==> src/rtl/nhan_bonus_pkg.sv <==
// Shared constants, field layout and FSM encoding for the nhan_bonus
// single-precision multiplier.
package nhan_bonus_pkg;

  localparam int MANT_W  = 23;
  localparam int EXP_W   = 8;
  localparam int BIAS    = 127;
  localparam int EXP_MAX = 255;

  typedef struct packed {
    logic              sign;
    logic [EXP_W-1:0]  exp;
    logic [MANT_W-1:0] frac;
  } fp32_t;

  typedef enum logic [1:0] {
    IDLE = 2'd0,
    MUL  = 2'd1,
    NORM = 2'd2
  } state_t;

endpackage

==> src/rtl/nhan_bonus_mant_mul.sv <==
// Sequential 24x24 shift-and-add significand multiplier: one multiplier
// bit (LSB first) per clock, done held high until the next load.
module nhan_bonus_mant_mul
  import nhan_bonus_pkg::*;
(
  input  logic                   clk,
  input  logic                   rst_n,
  input  logic                   load,
  input  logic [MANT_W:0]        mcand,
  input  logic [MANT_W:0]        mplier,
  output logic                   busy,
  output logic                   done,
  output logic [2*MANT_W+1:0]    prod
);

  logic [2*MANT_W+1:0] acc_r;
  logic [2*MANT_W+1:0] mcand_r;
  logic [MANT_W:0]     mplier_r;
  logic [4:0]          cnt_r;
  logic                busy_r;
  logic                done_r;

  // Accumulate one shifted partial product per cycle while busy.
  always_ff @(posedge clk or negedge rst_n) begin
    if (!rst_n) begin
      acc_r    <= '0;
      mcand_r  <= '0;
      mplier_r <= '0;
      cnt_r    <= 5'd0;
      busy_r   <= 1'b0;
      done_r   <= 1'b0;
    end else if (load) begin
      acc_r    <= '0;
      mcand_r  <= {{(MANT_W+1){1'b0}}, mcand};
      mplier_r <= mplier;
      cnt_r    <= 5'd0;
      busy_r   <= 1'b1;
      done_r   <= 1'b0;
    end else if (busy_r) begin
      if (mplier_r[0]) begin
        acc_r <= acc_r + mcand_r;
      end else begin
        acc_r <= acc_r;
      end
      mcand_r  <= mcand_r << 1;
      mplier_r <= mplier_r >> 1;
      if (cnt_r == 5'd23) begin
        cnt_r  <= cnt_r;
        busy_r <= 1'b0;
        done_r <= 1'b1;
      end else begin
        cnt_r  <= cnt_r + 5'd1;
        busy_r <= 1'b1;
        done_r <= 1'b0;
      end
    end else begin
      acc_r    <= acc_r;
      mcand_r  <= mcand_r;
      mplier_r <= mplier_r;
      cnt_r    <= cnt_r;
      busy_r   <= busy_r;
      done_r   <= done_r;
    end
  end

  assign busy = busy_r;
  assign done = done_r;
  assign prod = acc_r;

endmodule

==> src/rtl/nhan_bonus.sv <==
// Multi-cycle IEEE-754 single-precision multiplier (truncating) with
// overflow/underflow flags; results land 26 cycles after operand capture.
module nhan_bonus
  import nhan_bonus_pkg::*;
(
  input  logic        clk,
  input  logic        rst_n,
  input  logic [31:0] A,
  input  logic [31:0] B,
  output logic [31:0] out,
  output logic        underflow,
  output logic        overflow
);

  state_t       state_r, state_s;
  logic [31:0]  cap_a_r, cap_b_r;
  logic         first_r;
  logic         load_s, commit_s, changed_s;
  logic         mul_busy_s, mul_done_s;
  logic [47:0]  prod_s;
  fp32_t        fa_s, fb_s;
  logic         sign_s;
  logic signed [10:0] e_s;
  logic [MANT_W-1:0]  frac_s;
  logic [31:0]  res_s;
  logic         res_of_s, res_uf_s;
  logic         unused_s;

  assign fa_s      = cap_a_r;
  assign fb_s      = cap_b_r;
  assign changed_s = ({A, B} != {cap_a_r, cap_b_r});

  nhan_bonus_mant_mul u_mant_mul (
    .clk    (clk),
    .rst_n  (rst_n),
    .load   (load_s),
    .mcand  ({1'b1, A[MANT_W-1:0]}),
    .mplier ({1'b1, B[MANT_W-1:0]}),
    .busy   (mul_busy_s),
    .done   (mul_done_s),
    .prod   (prod_s)
  );

  // State, operand capture and the first-after-reset capture request.
  always_ff @(posedge clk or negedge rst_n) begin
    if (!rst_n) begin
      state_r <= IDLE;
      cap_a_r <= 32'h0;
      cap_b_r <= 32'h0;
      first_r <= 1'b1;
    end else if (load_s) begin
      state_r <= state_s;
      cap_a_r <= A;
      cap_b_r <= B;
      first_r <= 1'b0;
    end else begin
      state_r <= state_s;
      cap_a_r <= cap_a_r;
      cap_b_r <= cap_b_r;
      first_r <= first_r;
    end
  end

  // Next state; any operand change in MUL/NORM recaptures immediately.
  always_comb begin
    state_s  = state_r;
    load_s   = 1'b0;
    commit_s = 1'b0;
    case (state_r)
      IDLE: begin
        if (first_r || changed_s) begin
          load_s  = 1'b1;
          state_s = MUL;
        end else begin
          state_s = IDLE;
        end
      end
      MUL: begin
        if (changed_s) begin
          load_s  = 1'b1;
          state_s = MUL;
        end else if (mul_done_s && !mul_busy_s) begin
          state_s = NORM;
        end else begin
          state_s = MUL;
        end
      end
      NORM: begin
        if (changed_s) begin
          load_s  = 1'b1;
          state_s = MUL;
        end else begin
          commit_s = 1'b1;
          state_s  = IDLE;
        end
      end
      default: begin
        state_s = IDLE;
      end
    endcase
  end

  assign sign_s   = fa_s.sign ^ fb_s.sign;
  assign e_s      = $signed({3'b000, fa_s.exp}) + $signed({3'b000, fb_s.exp})
                  - $signed(11'(BIAS)) + $signed({10'b0, prod_s[47]});
  assign frac_s   = prod_s[47] ? prod_s[46:24] : prod_s[45:23];
  assign unused_s = ^prod_s[22:0];

  // Special-case priority and final packing of the result.
  always_comb begin
    res_s    = {sign_s, 31'h0};
    res_of_s = 1'b0;
    res_uf_s = 1'b0;
    if (fa_s.exp == 8'hFF || fb_s.exp == 8'hFF) begin
      res_s    = {sign_s, 8'hFF, 23'h0};
      res_of_s = 1'b1;
    end else if ((fa_s.exp == 8'h00 && fa_s.frac == 23'h0) ||
                 (fb_s.exp == 8'h00 && fb_s.frac == 23'h0)) begin
      res_s = {sign_s, 31'h0};
    end else if (fa_s.exp == 8'h00 || fb_s.exp == 8'h00) begin
      res_s    = {sign_s, 31'h0};
      res_uf_s = 1'b1;
    end else if (e_s >= $signed(11'(EXP_MAX))) begin
      res_s    = {sign_s, 8'hFF, 23'h0};
      res_of_s = 1'b1;
    end else if (e_s <= 11'sd0) begin
      res_s    = {sign_s, 31'h0};
      res_uf_s = 1'b1;
    end else begin
      res_s = {sign_s, e_s[7:0], frac_s};
    end
  end

  // Outputs change only when a NORM cycle completes unaborted.
  always_ff @(posedge clk or negedge rst_n) begin
    if (!rst_n) begin
      out       <= 32'h0;
      underflow <= 1'b0;
      overflow  <= 1'b0;
    end else if (commit_s) begin
      out       <= res_s;
      underflow <= res_uf_s;
      overflow  <= res_of_s;
    end else begin
      out       <= out;
      underflow <= underflow;
      overflow  <= overflow;
    end
  end

endmodule

==> config.mk <==
export PLATFORM = asap7
export DESIGN_NAME = nhan_bonus
export DESIGN_NICKNAME = d
export VERILOG_FILES = /design/src/rtl/nhan_bonus_pkg.sv /design/src/rtl/nhan_bonus_mant_mul.sv /design/src/rtl/nhan_bonus.sv
export SDC_FILE = /design/constraint.sdc
export NUM_CORES = 1
export LEC_CHECK = 0
export BUFFER_PORTS_ARGS = -buffer_cell BUFx2_ASAP7_75t_R
export CORE_UTILIZATION = 55
export CORNER = BC
export CTS_BUF_LIST = BUFx16f_ASAP7_75t_R
export CTS_CLUSTER_DIAMETER = 25
export CTS_CLUSTER_SIZE = 24
export DETAILED_ROUTE_END_ITERATION = 6
export PLACE_DENSITY = 0.78
export SLEW_MARGIN = 20
export SYNTH_ARGS = -nofsm -noshare
export SYNTH_HDL_FRONTEND = slang
export SYNTH_HIERARCHICAL = 1
export SYNTH_MINIMUM_KEEP_SIZE = 0
export SYNTH_SLANG_ARGS = --single-unit
==> constraint.sdc <==
# times in ps, capacitances in fF
create_clock -name clk -period 435 [get_ports clk]
set_input_delay 21.75 -clock clk [delete_from_list [all_inputs] [get_ports clk]]
set_output_delay 21.75 -clock clk [all_outputs]
set_load 0.5 [all_outputs]
After elaboration in Yosys (flattened, before gate mapping)
Index checks and enable logic that the tools add are counted.
- register bits after elaboration: 228
- word-level logic and storage cells: 87
- $add $sub $neg: 5
- magnitude comparators: 2
- equality and inequality tests: 7
- multiplexer cells: 41
- bitwise gates (word level): 1
- reduce and logical (&&, ||, !) cells: 18
- operators by type and width (kind ; number):
    $mux W48 ; 5
    $mux W31 ; 5
    $ne A64 B64 Y1 ; 1
    $add A48 B48 Y48 ; 1
    $mux W24 ; 2
    $logic_not A23 Y1 ; 2
    $mux W23 ; 1
    $mux W1 ; 21
    $eq A8 B8 Y1 const B ; 2
    $logic_not A8 Y1 ; 2
    $mux W5 ; 3
    $add A10 B2 Y11 ; 1
    $ge A11 B9 Y1 const B ; 1
    $le A11 B1 Y1 const B ; 1
    $sub A9 B7 Y10 const B ; 1
    $add A8 B8 Y9 ; 1
    $pmux W2 S3 ; 1
    $add A5 B1 Y5 const B ; 1
    $eq A5 B5 Y1 const B ; 1
    $logic_or A1 B1 Y1 ; 4
    $mux W2 ; 2
    $reduce_and A2 Y1 ; 2
    $reduce_bool A2 Y1 ; 2
    $logic_and A1 B1 Y1 ; 3
    other kinds (8) ; 8

Logic depth before layout (Yosys ltp)
Gate-level depths: netlist of run 1.
- depth after elaboration: 9
- mapped depth: 18
- gate-level depth less buffers: 14

Modules after synthesis
Netlist of run 1, hierarchy kept.
- modules (own cells, without submodules) (module ; instances ; cells each ; area each (um^2) ; seq. area each (um^2)):
    nhan_bonus_mant_mul ; 1 ; 1263 ; 161.211 ; 48.143
    nhan_bonus ; 1 ; 677 ; 98.080 ; 38.287

Least setup slack after synthesis of run 1
OpenSTA, ideal clock, no wires.
- path kind: flip-flop to flip-flop
- start: register cap_a_r[29]
- end: register u_mant_mul.acc_r[47] (netlist: u_mant_mul/prod[47])
- library setup time: 15.3 ps
- data arrival time: 425.2 ps
- required time: 419.7 ps
- path slack: -5.5 ps
- stages on the path, launching flop included: 18
- buffers on the path: 7
- clock period less this slack: 440.5 ps
- cells stage by stage: DFFASRHQNx1 -> BUFx2 -> XNOR2x2 -> OR4x1 -> OR5x1 -> OR4x1 -> OR4x1 -> AO21x1 -> AO22x1 -> BUFx2 -> BUFx6f -> BUFx4f -> OR3x1 -> BUFx2 -> BUFx2 -> BUFx2 -> OR4x1 -> NAND3x1
- cells in the longest elaborated chain, start to end: 6
- elaborated cells on any way between the ends: 9
- those cells by class: eq/ne (1); mux (4); reduce/logical (4)
- RTL lines (element ; RTL line ; source):
    from (decl) ; nhan_bonus.sv:16 ; logic [31:0] cap_a_r, cap_b_r;
    from (signal assigned) ; nhan_bonus.sv:58 ; cap_a_r <= cap_a_r;
    $ne A64 B64 Y1 * ; nhan_bonus.sv:31 ; assign changed_s = ({A, B} != {cap_a_r, cap_b_r});
    $logic_or A1 B1 Y1 ; nhan_bonus.sv:71 ; if (first_r || changed_s) begin
    $mux W1 ; nhan_bonus.sv:71 ;
    $pmux W1 S2 * ; nhan_bonus.sv:69 ; case (state_r)
    via load_s ; nhan_bonus.sv:18 ; logic load_s, commit_s, changed_s;
    $reduce_bool A2 Y1 (no line) ; n/a ;
    $reduce_and A2 Y1 (no line) ; n/a ;
    to (signal assigned) ; nhan_bonus_mant_mul.sv:41 ; acc_r <= acc_r + mcand_r;
    to (signal assigned) ; nhan_bonus_mant_mul.sv:43 ; acc_r <= acc_r;
    to (signal assigned) ; nhan_bonus_mant_mul.sv:57 ; acc_r <= acc_r;
    to (decl) ; nhan_bonus_mant_mul.sv:16 ; logic [2*MANT_W+1:0] acc_r;
Mark *: on every way through the listed nets, which the timed path passes. The rest lies on a longest branch.
A chain may end at the register's enable or synchronous reset.

Worst setup path in the final report of run 1
- start: register cap_a_r[27]
- end: register out[6]
- cells in the longest elaborated chain, start to end: 9
- elaborated cells on any way between the ends: 19
- those cells by class: add/sub (3); order compare (2); eq/ne (2); mux (7); reduce/logical (5)
- RTL lines (element ; RTL line ; source):
    $add A8 B8 Y9 ; nhan_bonus.sv:104 ; assign e_s = $signed({3'b000, fa_s.exp}) + $signed({3'b000, fb_s.exp})
    $sub A9 B7 Y10 ; nhan_bonus.sv:105 ; - $signed(11'(BIAS)) + $signed({10'b0, prod_s[47]});
    $add A10 B2 Y11 ; nhan_bonus.sv:105 ;
    $le A11 B1 Y1 ; nhan_bonus.sv:126 ; end else if (e_s <= 11'sd0) begin
    $mux W31 ; nhan_bonus.sv:126 ;
    $mux W31 ; nhan_bonus.sv:123 ; end else if (e_s >= $signed(11'(EXP_MAX))) begin
    $mux W31 ; nhan_bonus.sv:120 ; end else if (fa_s.exp == 8'h00 || fb_s.exp == 8'h00) begin
    $mux W31 ; nhan_bonus.sv:117 ; end else if ((fa_s.exp == 8'h00 && fa_s.frac == 23'h0) ||
    $mux W31 ; nhan_bonus.sv:114 ; if (fa_s.exp == 8'hFF || fb_s.exp == 8'hFF) begin
    to (signal assigned) ; nhan_bonus.sv:141 ; out <= res_s;
    to (signal assigned) ; nhan_bonus.sv:145 ; out <= out;
    to (decl) ; nhan_bonus.sv:10 ; output logic [31:0] out,
Several ways; a longest one is shown, not always the timed one.

==> summary.txt, run 1 <==
status - completed
vias in the first global route - 17199
PnR worst setup slack - 21.68 ps
area delta synth->final - 10.27%
Max Root-Sink Buffers - 3
Antenna Cells - 0
global-route wire length before repair - 9.164 mm
initial core utilization - 55.31%
CTS Root Cell - BUFx16f
Fin Clk Skew - 7.097 ps
Hold-fix buffers, CTS - 132
CTS sink cnt - 228
# setup viols final - 0
largest net degree at the start of global routing - 103
Final Hold Vio Count - 0
worst skew pair latency - 56 ps
GRT Total Usage - 12.51%
die area - 561.1 sq um
Routed WL - 5.947 mm
Cell Int Power - 988.2 uW
critical path arrival - 452 ps
fin area - 285.3 sq um
peak supply drop - 4.800 mV
worst slew pin tran - 196.6 ps
DP HPWL - 4.295 mm
crit path capture type - register
Die X - 23.69 um
Max-Cap Viols - 0
switching pwr - 461.4 uW
Sw Ratio - 31.83%
post-placement cell count - 2293
final period utilization - 95.02%
port buffer count - 99
startpoint types - register
Mean Syn Cell Area - 0.1343 sq um
fraction of layout cells with a size suffix above 1 - 37.85%
Final Util - 61.00%
Post-Route Setup TNS - 0 ps
static leakage - 168.8 nW
Clock transition at path regs - 15 ps
CTS tree - done
Syn Inst Count - 1927
DRC viols - 0
drt pass-1 iters - 4
PostCTS Resize Cnt - 0
Finished Layout Cells - 2440
placement row count - 80
post-route ant nets - 0
required time of the critical path - 473 ps
headroom to the max-slew limit - 38.57%
drt first-iter violations - 526
Hold Path Class - input port to register
WS Path Type - register to register
I/O pins - 100
fill cell count - 2304
Vert. Die Dim - 23.69 um
pre-CTS worst setup slack - 28.63 ps
pwr dens - 5082 mW/mm^2
DP Area - 271.0 sq um
Max FO, Critical Path - 7
nets@finish - 2349
routed length per instance - 2.437 um
Max Fclk - 2419 MHz
GRT overflow - 0
Slew Limit Fails - 0
H-Tree Depth - 1
DR vias - 19438
clock group share of total power - 38.8%
Sequential Power Share - 40.7%
RSZ-0062 raised after global routing - no
Comb pwr share - 20.5%
core area - 467.7 sq um
TritonCTS Buffers - 13
Placer Congestion - 0.5907
# Post-CTS Setup Buffers - 0
post-synthesis cell area - 258.7 sq um
vias per inst - 7.966
post-layout minimum cycle time - 413.3 ps
Syn. warnings - 33
## power by group through the flow
stage	Combinational, mW	Sequential [mW]	Clock [mW]
3_5_place_dp	0.266	0.602	0
4_1_cts	0.295	0.589	0.563
3_3_place_gp	0.264	0.601	0
2_1_floorplan	0.225	0.588	0
5_1_grt	0.309	0.590	0.586
6_report	0.297	0.589	0.563
## final cells by class
class / count / area [sq um] / share of cell area (%)
clock inverter: 2 / 0.4666 / 0.1635
inverter: 168 / 7.377 / 2.586
multi-input combinational: 1380 / 152.5 / 53.46
tap: 160 / 4.666 / 1.635
sequential: 228 / 86.43 / 30.29
clock buffer: 13 / 4.170 / 1.462
tie: 230 / 10.06 / 3.526
timing repair buffer: 259 / 19.61 / 6.873
## layout by cell type (no fill, tap or decap), types with 4 or more instances in the layout
cell and count:
TIEHIx1 230, BUFx2 230, DFFASRHQNx1 228, AO21x1 202, INVx1 166, NAND2x1 139
AND2x2 108, XNOR2x2 107, NOR2x1 102, OA211x2 90, OA21x2 74, XOR2x2 62
AND3x1 60, OR2x2 54, MAJx2 50, OR3x1 43, AOI21x1 41, AND4x1 40
OAI21x1 33, OR4x1 25, BUFx3 23, OR5x1 16, AO221x1 16, BUFx16f 13
AND5x1 12, OAI22x1 11, NOR3x1 10, AOI211x1 10, AOI22x1 9, AO211x2 9
NAND3x1 7, OA22x2 7, XNOR2x1 6, BUFx6f 5, OA31x2 4
## registers in the layout (all words and copies together) (netlist names)
name	cells
state_r	2
u_mant_mul/prod	48
u_mant_mul/mcand_r	48
u_mant_mul/mplier_r	24
underflow	1
cap_b_r	32
first_r	1
out	32
cap_a_r	32
u_mant_mul/cnt_r	5
u_mant_mul/busy	1
u_mant_mul/done	1
overflow	1
## through the flow
stage                     hold slack (ps)  total power [mW]
after floorplan                    -4.042            0.8130
after global placement              34.62            0.8647
after detailed placement            34.62            0.8675
after CTS                           2.732             1.447
after global routing                2.392             1.484
final                               5.133             1.450
## layer usage
metal	track usage (%)	wire length [um]
M2	29.66	1998
M3	27.48	3120
M4	2.041	720
M5	1.373	106
M6	0	1
M7	0	0
## worst max-delay path, stage by stage (launching register included)
cell and delay, ps:
DFFASRHQNx1 60, NOR2x1 22, FAx1 51, NOR3x1 23, AOI22x1 31, AND3x1 24, OA33x2 23, AND4x1 38
XNOR2x2 32, AND5x2 25, OR5x1 48, OAI22x1 18
## path summary, 6_finish.rpt
kind | startpoint | end | slack (ps) | cells after the start
setup / recovery | cap_a_r[27]$_DFFE_PN0P_ | out[6]$_DFFE_PN0P_ | 22 | 11
hold reg to reg | out[28]$_DFFE_PN0P_ | out[28]$_DFFE_PN0P_ | 39 | 1
hold / removal | B[4] | u_mant_mul/mplier_r[4]$_DFFE_PN0P_ | 5 | 4
min in group asynchronous | rst_n | first_r$_DFFE_PN1P_ | 9 | 4
setup reg to reg | cap_a_r[27]$_DFFE_PN0P_ | out[6]$_DFFE_PN0P_ | 22 | 11
max in group asynchronous | rst_n | cap_b_r[14]$_DFFE_PN0P_ | 338 | 5
Note: power is estimated with default switching activity, not from simulation.
==> run 2, diff against run 1 <==
--- a/config.mk
+++ b/config.mk
@@ -5,6 +5,7 @@
 export SDC_FILE = /design/constraint.sdc
 export NUM_CORES = 1
 export LEC_CHECK = 0
+export ABC_CLOCK_PERIOD_IN_PS = 435
 export BUFFER_PORTS_ARGS = -buffer_cell BUFx2_ASAP7_75t_R
 export CORE_UTILIZATION = 55
 export CORNER = BC
@@ -13,6 +14,7 @@
 export CTS_CLUSTER_SIZE = 24
 export DETAILED_ROUTE_END_ITERATION = 6
 export PLACE_DENSITY = 0.78
+export SKIP_CTS_REPAIR_TIMING = 1
 export SLEW_MARGIN = 20
 export SYNTH_ARGS = -nofsm -noshare
 export SYNTH_HDL_FRONTEND = slang
==> constraint.sdc (replaced) <==
# times in ps, capacitances in fF
create_clock -name clk -period 435 [get_ports clk]
set_input_delay 87 -clock clk [delete_from_list [all_inputs] [get_ports clk]]
set_output_delay 87 -clock clk [all_outputs]
set_load 0.5 [all_outputs]
==> run 2 against run 1 <==
Effect of this change: worst hold slack gained 34 ps; non-clock buffer count is 117 lower; worst setup slack got worse by 3.8 ps; sequential power is essentially flat; clock power increased by 1%; first-iteration DRC count grew 7.2%; maximum frequency shrank 0.90%; die area unchanged.
==> summary.txt, run 2 (synthesis gave the netlist of run 1 again) <==
Routed WL - 5.739 mm (-3.5%)
worst slew pin tran - 196.5 ps (-0.09757 ps)
GRT overflow - 0 (unchanged)
worst-path cell chain - NOR2x1, FAx1, NOR3x1, AOI22x1, AND3x1, OA33x2, AND4x1, XNOR2x2, AND5x2, OR5x1, OAI22x1
startpoint types - register
static leakage - 166.5 nW (-1.4%)
Antenna Cells - 0 (unchanged)
CP max stage cell - DFFASRHQNx1
Critical Path Start - cap_a_r[27]$_DFFE_PN0P_
fraction of layout cells with a size suffix above 1 - 34.49% (-3.4 points)
routed length per instance - 2.471 um (+1.4%)
Fin Clk Skew - 6.800 ps (-0.2975 ps)
hold_ws - 39.14 ps (+34.01 ps)
Max-Cap Viols - 0 (unchanged)
DP HPWL - 4.366 mm (+1.7%)
core area - 467.7 sq um (unchanged)
GRT Total Usage - 12.07% (-0.43 points)
Max FO, Critical Path - 7 (unchanged)
DR vias - 18927 (-2.6%)
pwr dens - 5150 mW/mm^2 (+1.3%)
TritonCTS Buffers - 13 (unchanged)
Slew Limit Fails - 0 (unchanged)
H-Tree Depth - 1 (unchanged)
Max Root-Sink Buffers - 3 (unchanged)
Max Fclk - 2398 MHz (-0.90%)
CTS sink cnt - 228 (unchanged)
port buffer count - 99 (unchanged)
Vert. Die Dim - 23.69 um (unchanged)
global-route wire length before repair - 8.917 mm (-2.7%)
Placer Congestion - 0.5972 (+1.1%)
headroom to the max-slew limit - 38.60% (about the same)
Finished Layout Cells - 2323 (-4.8%)
Register Area - 86.43 sq um (unchanged)
Hold Path Class - register to register
drt first-iter violations - 564 (+7.2%)
most common cell after layout, fill and taps aside - TIEHIx1
largest net degree at the start of global routing - 181 (+76%)
status - completed
Post-Route Setup TNS - 0 ps (unchanged)
Clock transition at path regs - 14 ps (about the same)
commonest non-fill, non-tap cells in the layout - TIEHIx1, DFFASRHQNx1, AO21x1, INVx1, NAND2x1
required time of the critical path - 473 ps (about the same)
worst skew pair latency - 56 ps (about the same)
post-layout minimum cycle time - 417.1 ps (+3.766 ps)
fill cell count - 2354 (+2.2%)
vias in the first global route - 16864 (-1.9%)
area delta synth->final - 7.399%
WS Path Type - register to register
I/O pins - 100 (unchanged)
DP Area - 272.3 sq um (+0.46%)
post-route ant nets - 0 (unchanged)
# setup viols final - 0 (unchanged)
fin area - 277.9 sq um (-2.6%)
slowest stage delay, CP - 61 ps (about the same)
crit path capture type - register
Critical R2R Launch - cap_a_r[27]$_DFFE_PN0P_
Final Hold Vio Count - 0 (unchanged)
final period utilization - 95.88% (+0.87 points)
CTS tree - done
post-placement cell count - 2300 (+0.31%)
hold_sp - out[26]$_DFFE_PN0P_
peak supply drop - 4.694 mV (-2.2%)
initial core utilization - 55.31% (unchanged)
die area - 561.1 sq um (unchanged)
critical path arrival - 455 ps (+4 ps)
Multi-input gate area - 152.6 sq um (about the same)
vias per inst - 8.148 (+2.3%)
placement row count - 80 (unchanged)
Tot Pwr - 1.431 mW (-1.3%)
Die X - 23.69 um (unchanged)
CTS Root Cell - BUFx16f
DRC viols - 0 (unchanged)
drt pass-1 iters - 6 (+2)
nets@finish - 2232 (-5.0%)
RSZ-0062 raised after global routing - no
-- run 2: through the flow --
| stage | utilization (%) | setup slack [ps] |
|---|---|---|
| 3_5_place_dp | 58.22 | 15.07 |
| 4_1_cts | 59.21 | 23.95 |
| 6_report | 59.41 | 17.91 |
| 2_1_floorplan | - | 2.779 |
| 5_1_grt | 59.41 | 9.330 |
| 3_3_place_gp | 58.22 | 18.36 |
-- run 2: worst max-delay path, delay by kind of cell, from the launching register on --
kind,cells,cell delay (ps)
fa+ha+maj,1,51
xor+xnor,1,32
compound gates,3,72
simple gates,6,181
flops,1,61
-- run 2: routing by layer --
layer  track usage [%]  wire (um)
M4               1.834        672
M6                   0          0
M3               25.68       2938
M7                   0          0
M2               29.45       1998
M5               1.701        129
-- run 2: final cells by class --
type / count / area share [%]
Clock buffer: 13 / 1.501
Clock inverter: 2 / 0.1679
Timing Repair Buffer: 142 / 4.360
Sequential cell: 228 / 31.10
Tie cell: 230 / 3.621
Multi-Input combinational cell: 1380 / 54.91
Tap cell: 160 / 1.679
Inverter: 168 / 2.655
-- run 2: worst paths after layout --
kind                                                 endpoint  slack [ps]  cells past startpoint
min                                       out[26]$_DFFE_PN0P_          39                      1
min reg2reg                               out[26]$_DFFE_PN0P_          39                      1
max                                        out[6]$_DFFE_PN0P_          18                     11
min in group asynchronous                  out[8]$_DFFE_PN0P_          56                      1
max reg2reg                                out[6]$_DFFE_PN0P_          18                     11
max in group asynchronous  u_mant_mul/mcand_r[25]$_DFFE_PN0P_         268                      2
-- run 2: report_power, final --
group	total, mW	internal (mW)	leakage (nW)	switching (mW)
combinational	0.273	0.133	137	0.140
sequential	0.588	0.558	25.3	0.0299
clock	0.570	0.280	4.51	0.290
total	1.43	0.971	166	0.460
==> run 3, diff against run 2 <==
--- a/config.mk
+++ b/config.mk
@@ -7,13 +7,13 @@
 export LEC_CHECK = 0
 export ABC_CLOCK_PERIOD_IN_PS = 435
 export BUFFER_PORTS_ARGS = -buffer_cell BUFx2_ASAP7_75t_R
-export CORE_UTILIZATION = 55
+export CORE_UTILIZATION = 48
 export CORNER = BC
 export CTS_BUF_LIST = BUFx16f_ASAP7_75t_R
 export CTS_CLUSTER_DIAMETER = 25
 export CTS_CLUSTER_SIZE = 24
 export DETAILED_ROUTE_END_ITERATION = 6
-export PLACE_DENSITY = 0.78
+export PLACE_DENSITY_LB_ADDON = 0.25
 export SKIP_CTS_REPAIR_TIMING = 1
 export SLEW_MARGIN = 20
 export SYNTH_ARGS = -nofsm -noshare
==> run 3 against run 2 <==
Effect of this change: global-route usage decreased by 1.5 points; core utilization down 7.2 points; final cell count up 0.17%; maximum frequency grew 0.13%; clock power decreased by 2%; register-to-register slack about the same; first-iteration DRC count is 12% lower; critical endpoint unchanged.
==> summary.txt, run 3 (synthesis gave the netlist of run 1 again) <==
status - completed
Max Fclk - 2401 MHz (+0.13%)
Sequential Power Share - 41.5% (+0.4 points)
Fin Clk Skew - 8.237 ps (+1.438 ps)
largest net degree at the start of global routing - 181 (unchanged)
I/O pins - 100 (unchanged)
Worst R2R End - out[6]$_DFFE_PN0P_
Max Root-Sink Buffers - 3 (unchanged)
initial core utilization - 48.66% (-6.7 points)
DRC viols - 0 (unchanged)
Hold Path Class - input port to async pin
Vert. Die Dim - 25.22 um (+6.5%)
Comb pwr share - 19.2% (about the same)
routed length per instance - 2.477 um (+0.26%)
CTS Root Cell - BUFx16f
post-placement cell count - 2304 (+0.17%)
slowest stage delay, CP - 51 ps (-9 ps)
clock group share of total power - 39.2% (-0.6 points)
Critical R2R Launch - cap_b_r[28]$_DFFE_PN0P_
R2R cell count - 12 (+1)
H-Tree Depth - 1 (unchanged)
headroom to the max-slew limit - 20.30% (-18 points)
Cell Int Power - 967.3 uW (-0.38%)
switching pwr - 448.5 uW (-2.5%)
vias in the first global route - 16271 (-3.5%)
Sw Ratio - 31.68% (-0.46 points)
die area - 635.8 sq um (+13%)
reg2reg setup slack - 18 ps (about the same)
Finished Layout Cells - 2327 (+0.17%)
placement row count - 85 (+6.3%)
Post-Route Setup TNS - 0 ps (unchanged)
WS Path Type - register to register
Placer Congestion - 0.5920 (-0.87%)
Max FO, Critical Path - 7 (unchanged)
startpoint types - register
most common cell after layout, fill and taps aside - TIEHIx1
port buffer count - 99 (unchanged)
post-layout minimum cycle time - 416.5 ps (-0.5565 ps)
Critical Path Start - cap_b_r[28]$_DFFE_PN0P_
critical path arrival - 454 ps (about the same)
commonest non-fill, non-tap cells in the layout - TIEHIx1, DFFASRHQNx1, AO21x1, INVx1, NAND2x1
static leakage - 165.1 nW (-0.79%)
RSZ-0062 raised after global routing - no
nets@finish - 2227 (-0.22%)
post-route ant nets - 0 (unchanged)
Antenna Cells - 0 (unchanged)
worst slew pin tran - 255.0 ps (+58.57 ps)
worst-path cell chain - BUFx3, INVx1, FAx1, NOR3x1, AOI22x1, AND3x1, OA33x2, AND4x1, XNOR2x2, AND5x2, OR5x1, OAI22x1
delay-heaviest family, CP - simple AND/OR/NAND/NOR gates
peak supply drop - 2.753 mV (-41%)
area delta synth->final - 7.202%
Critical path buffers and inverters - 2 (+2)
Die X - 25.22 um (+6.5%)
Slew Limit Fails - 0 (unchanged)
global-route wire length before repair - 8.795 mm (-1.4%)
core area - 531.7 sq um (+14%)
Final Hold Vio Count - 0 (unchanged)
pwr dens - 5105 mW/mm^2 (-0.87%)
final period utilization - 95.75% (-0.13 points)
drt pass-1 iters - 4 (-2)
TritonCTS Buffers - 13 (unchanged)
crit path capture type - register
GRT overflow - 0 (unchanged)
drt first-iter violations - 495 (-12%)
CP max stage cell - DFFASRHQNx1
Routed WL - 5.764 mm (+0.44%)
DR vias - 18477 (-2.4%)
fill cell count - 2805 (+19%)
fraction of layout cells with a size suffix above 1 - 34.31% (-0.18 points)
CTS tree - done
# setup viols final - 0 (unchanged)
worst skew pair latency - 57 ps (about the same)
vias per inst - 7.940 (-2.5%)
GRT Total Usage - 10.59% (-1.5 points)
Max-Cap Viols - 0 (unchanged)
required time of the critical path - 472 ps (about the same)
DP HPWL - 4.352 mm (-0.32%)
Clock transition at path regs - 14 ps (about the same)
CTS sink cnt - 228 (unchanged)
==> run 3: cell count changes in the layout (fill, tap and decap cells not counted) <==
cell	delta
INVx8	-1
BUFx3	-4
BUFx16f	-1
BUFx4f	+1
BUFx4	-1
==> run 3: per-stage QoR <==
step	area [sq um]	worst slack [ps]	total power, mW	hold WS (ps)	util [%]
after detailed placement	272.1	5.843	0.8692	39.01	51.18
after global placement	272.1	8.144	0.8670	38.88	51.18
after CTS	276.6	23.89	1.418	34.52	52.02
after global routing	277.4	7.507	1.455	34.07	52.17
after floorplan	269.3	2.779	0.8130	37.21	-
final	277.4	18.47	1.416	36.33	52.17
==> run 3: metal layers <==
layer / wire length [um] / track usage, %
M7: 0 / 0
M3: 2878 / 22.11
M5: 115 / 1.424
M6: 0 / 0
M4: 518 / 1.688
M2: 2252 / 26.16
==> run 3: final cells by class <==
type | count | area [sq um] | share of cell area [%]
clock buffer | 13 | 4.170 | 1.503
clock inverter | 1 | 0.3208 | 0.1156
multi-input combinational | 1380 | 152.6 | 55.01
tie | 230 | 10.06 | 3.627
sequential | 228 | 86.43 | 31.16
timing repair buffer | 137 | 11.46 | 4.132
tap | 170 | 4.957 | 1.787
inverter | 168 | 7.377 | 2.660
==> run 3: worst reg2reg max path: stages, from the launching register on <==
cell and delay, ps:
DFFASRHQNx1 51, BUFx3 23, INVx1 12, FAx1 47
NOR3x1 23, AOI22x1 31, AND3x1 26, OA33x2 23
AND4x1 38, XNOR2x2 33, AND5x2 26, OR5x1 48
OAI22x1 18
==> run 3: power groups by stage <==
stage	Clock (mW)	Sequential, mW	Combinational (mW)
final	0.556	0.588	0.273
after global routing	0.582	0.589	0.284
after detailed placement	0	0.603	0.267
after floorplan	0	0.588	0.225
after global placement	0	0.602	0.265
after CTS	0.560	0.590	0.267
==> run 3: worst max-delay path by stage <==
stage / slack [ps] / depth (start not counted) / to
after floorplan: 3 / 16 / u_mant_mul/prod[40]$_DFFE_PN0P_
after global placement: 8 / 16 / u_mant_mul/prod[46]$_DFFE_PN0P_
after detailed placement: 6 / 16 / u_mant_mul/prod[46]$_DFFE_PN0P_
after CTS: 24 / 11 / out[6]$_DFFE_PN0P_
after global routing: 8 / 9 / u_mant_mul/mcand_r[10]$_DFFE_PN0P_
final: 18 / 12 / out[6]$_DFFE_PN0P_
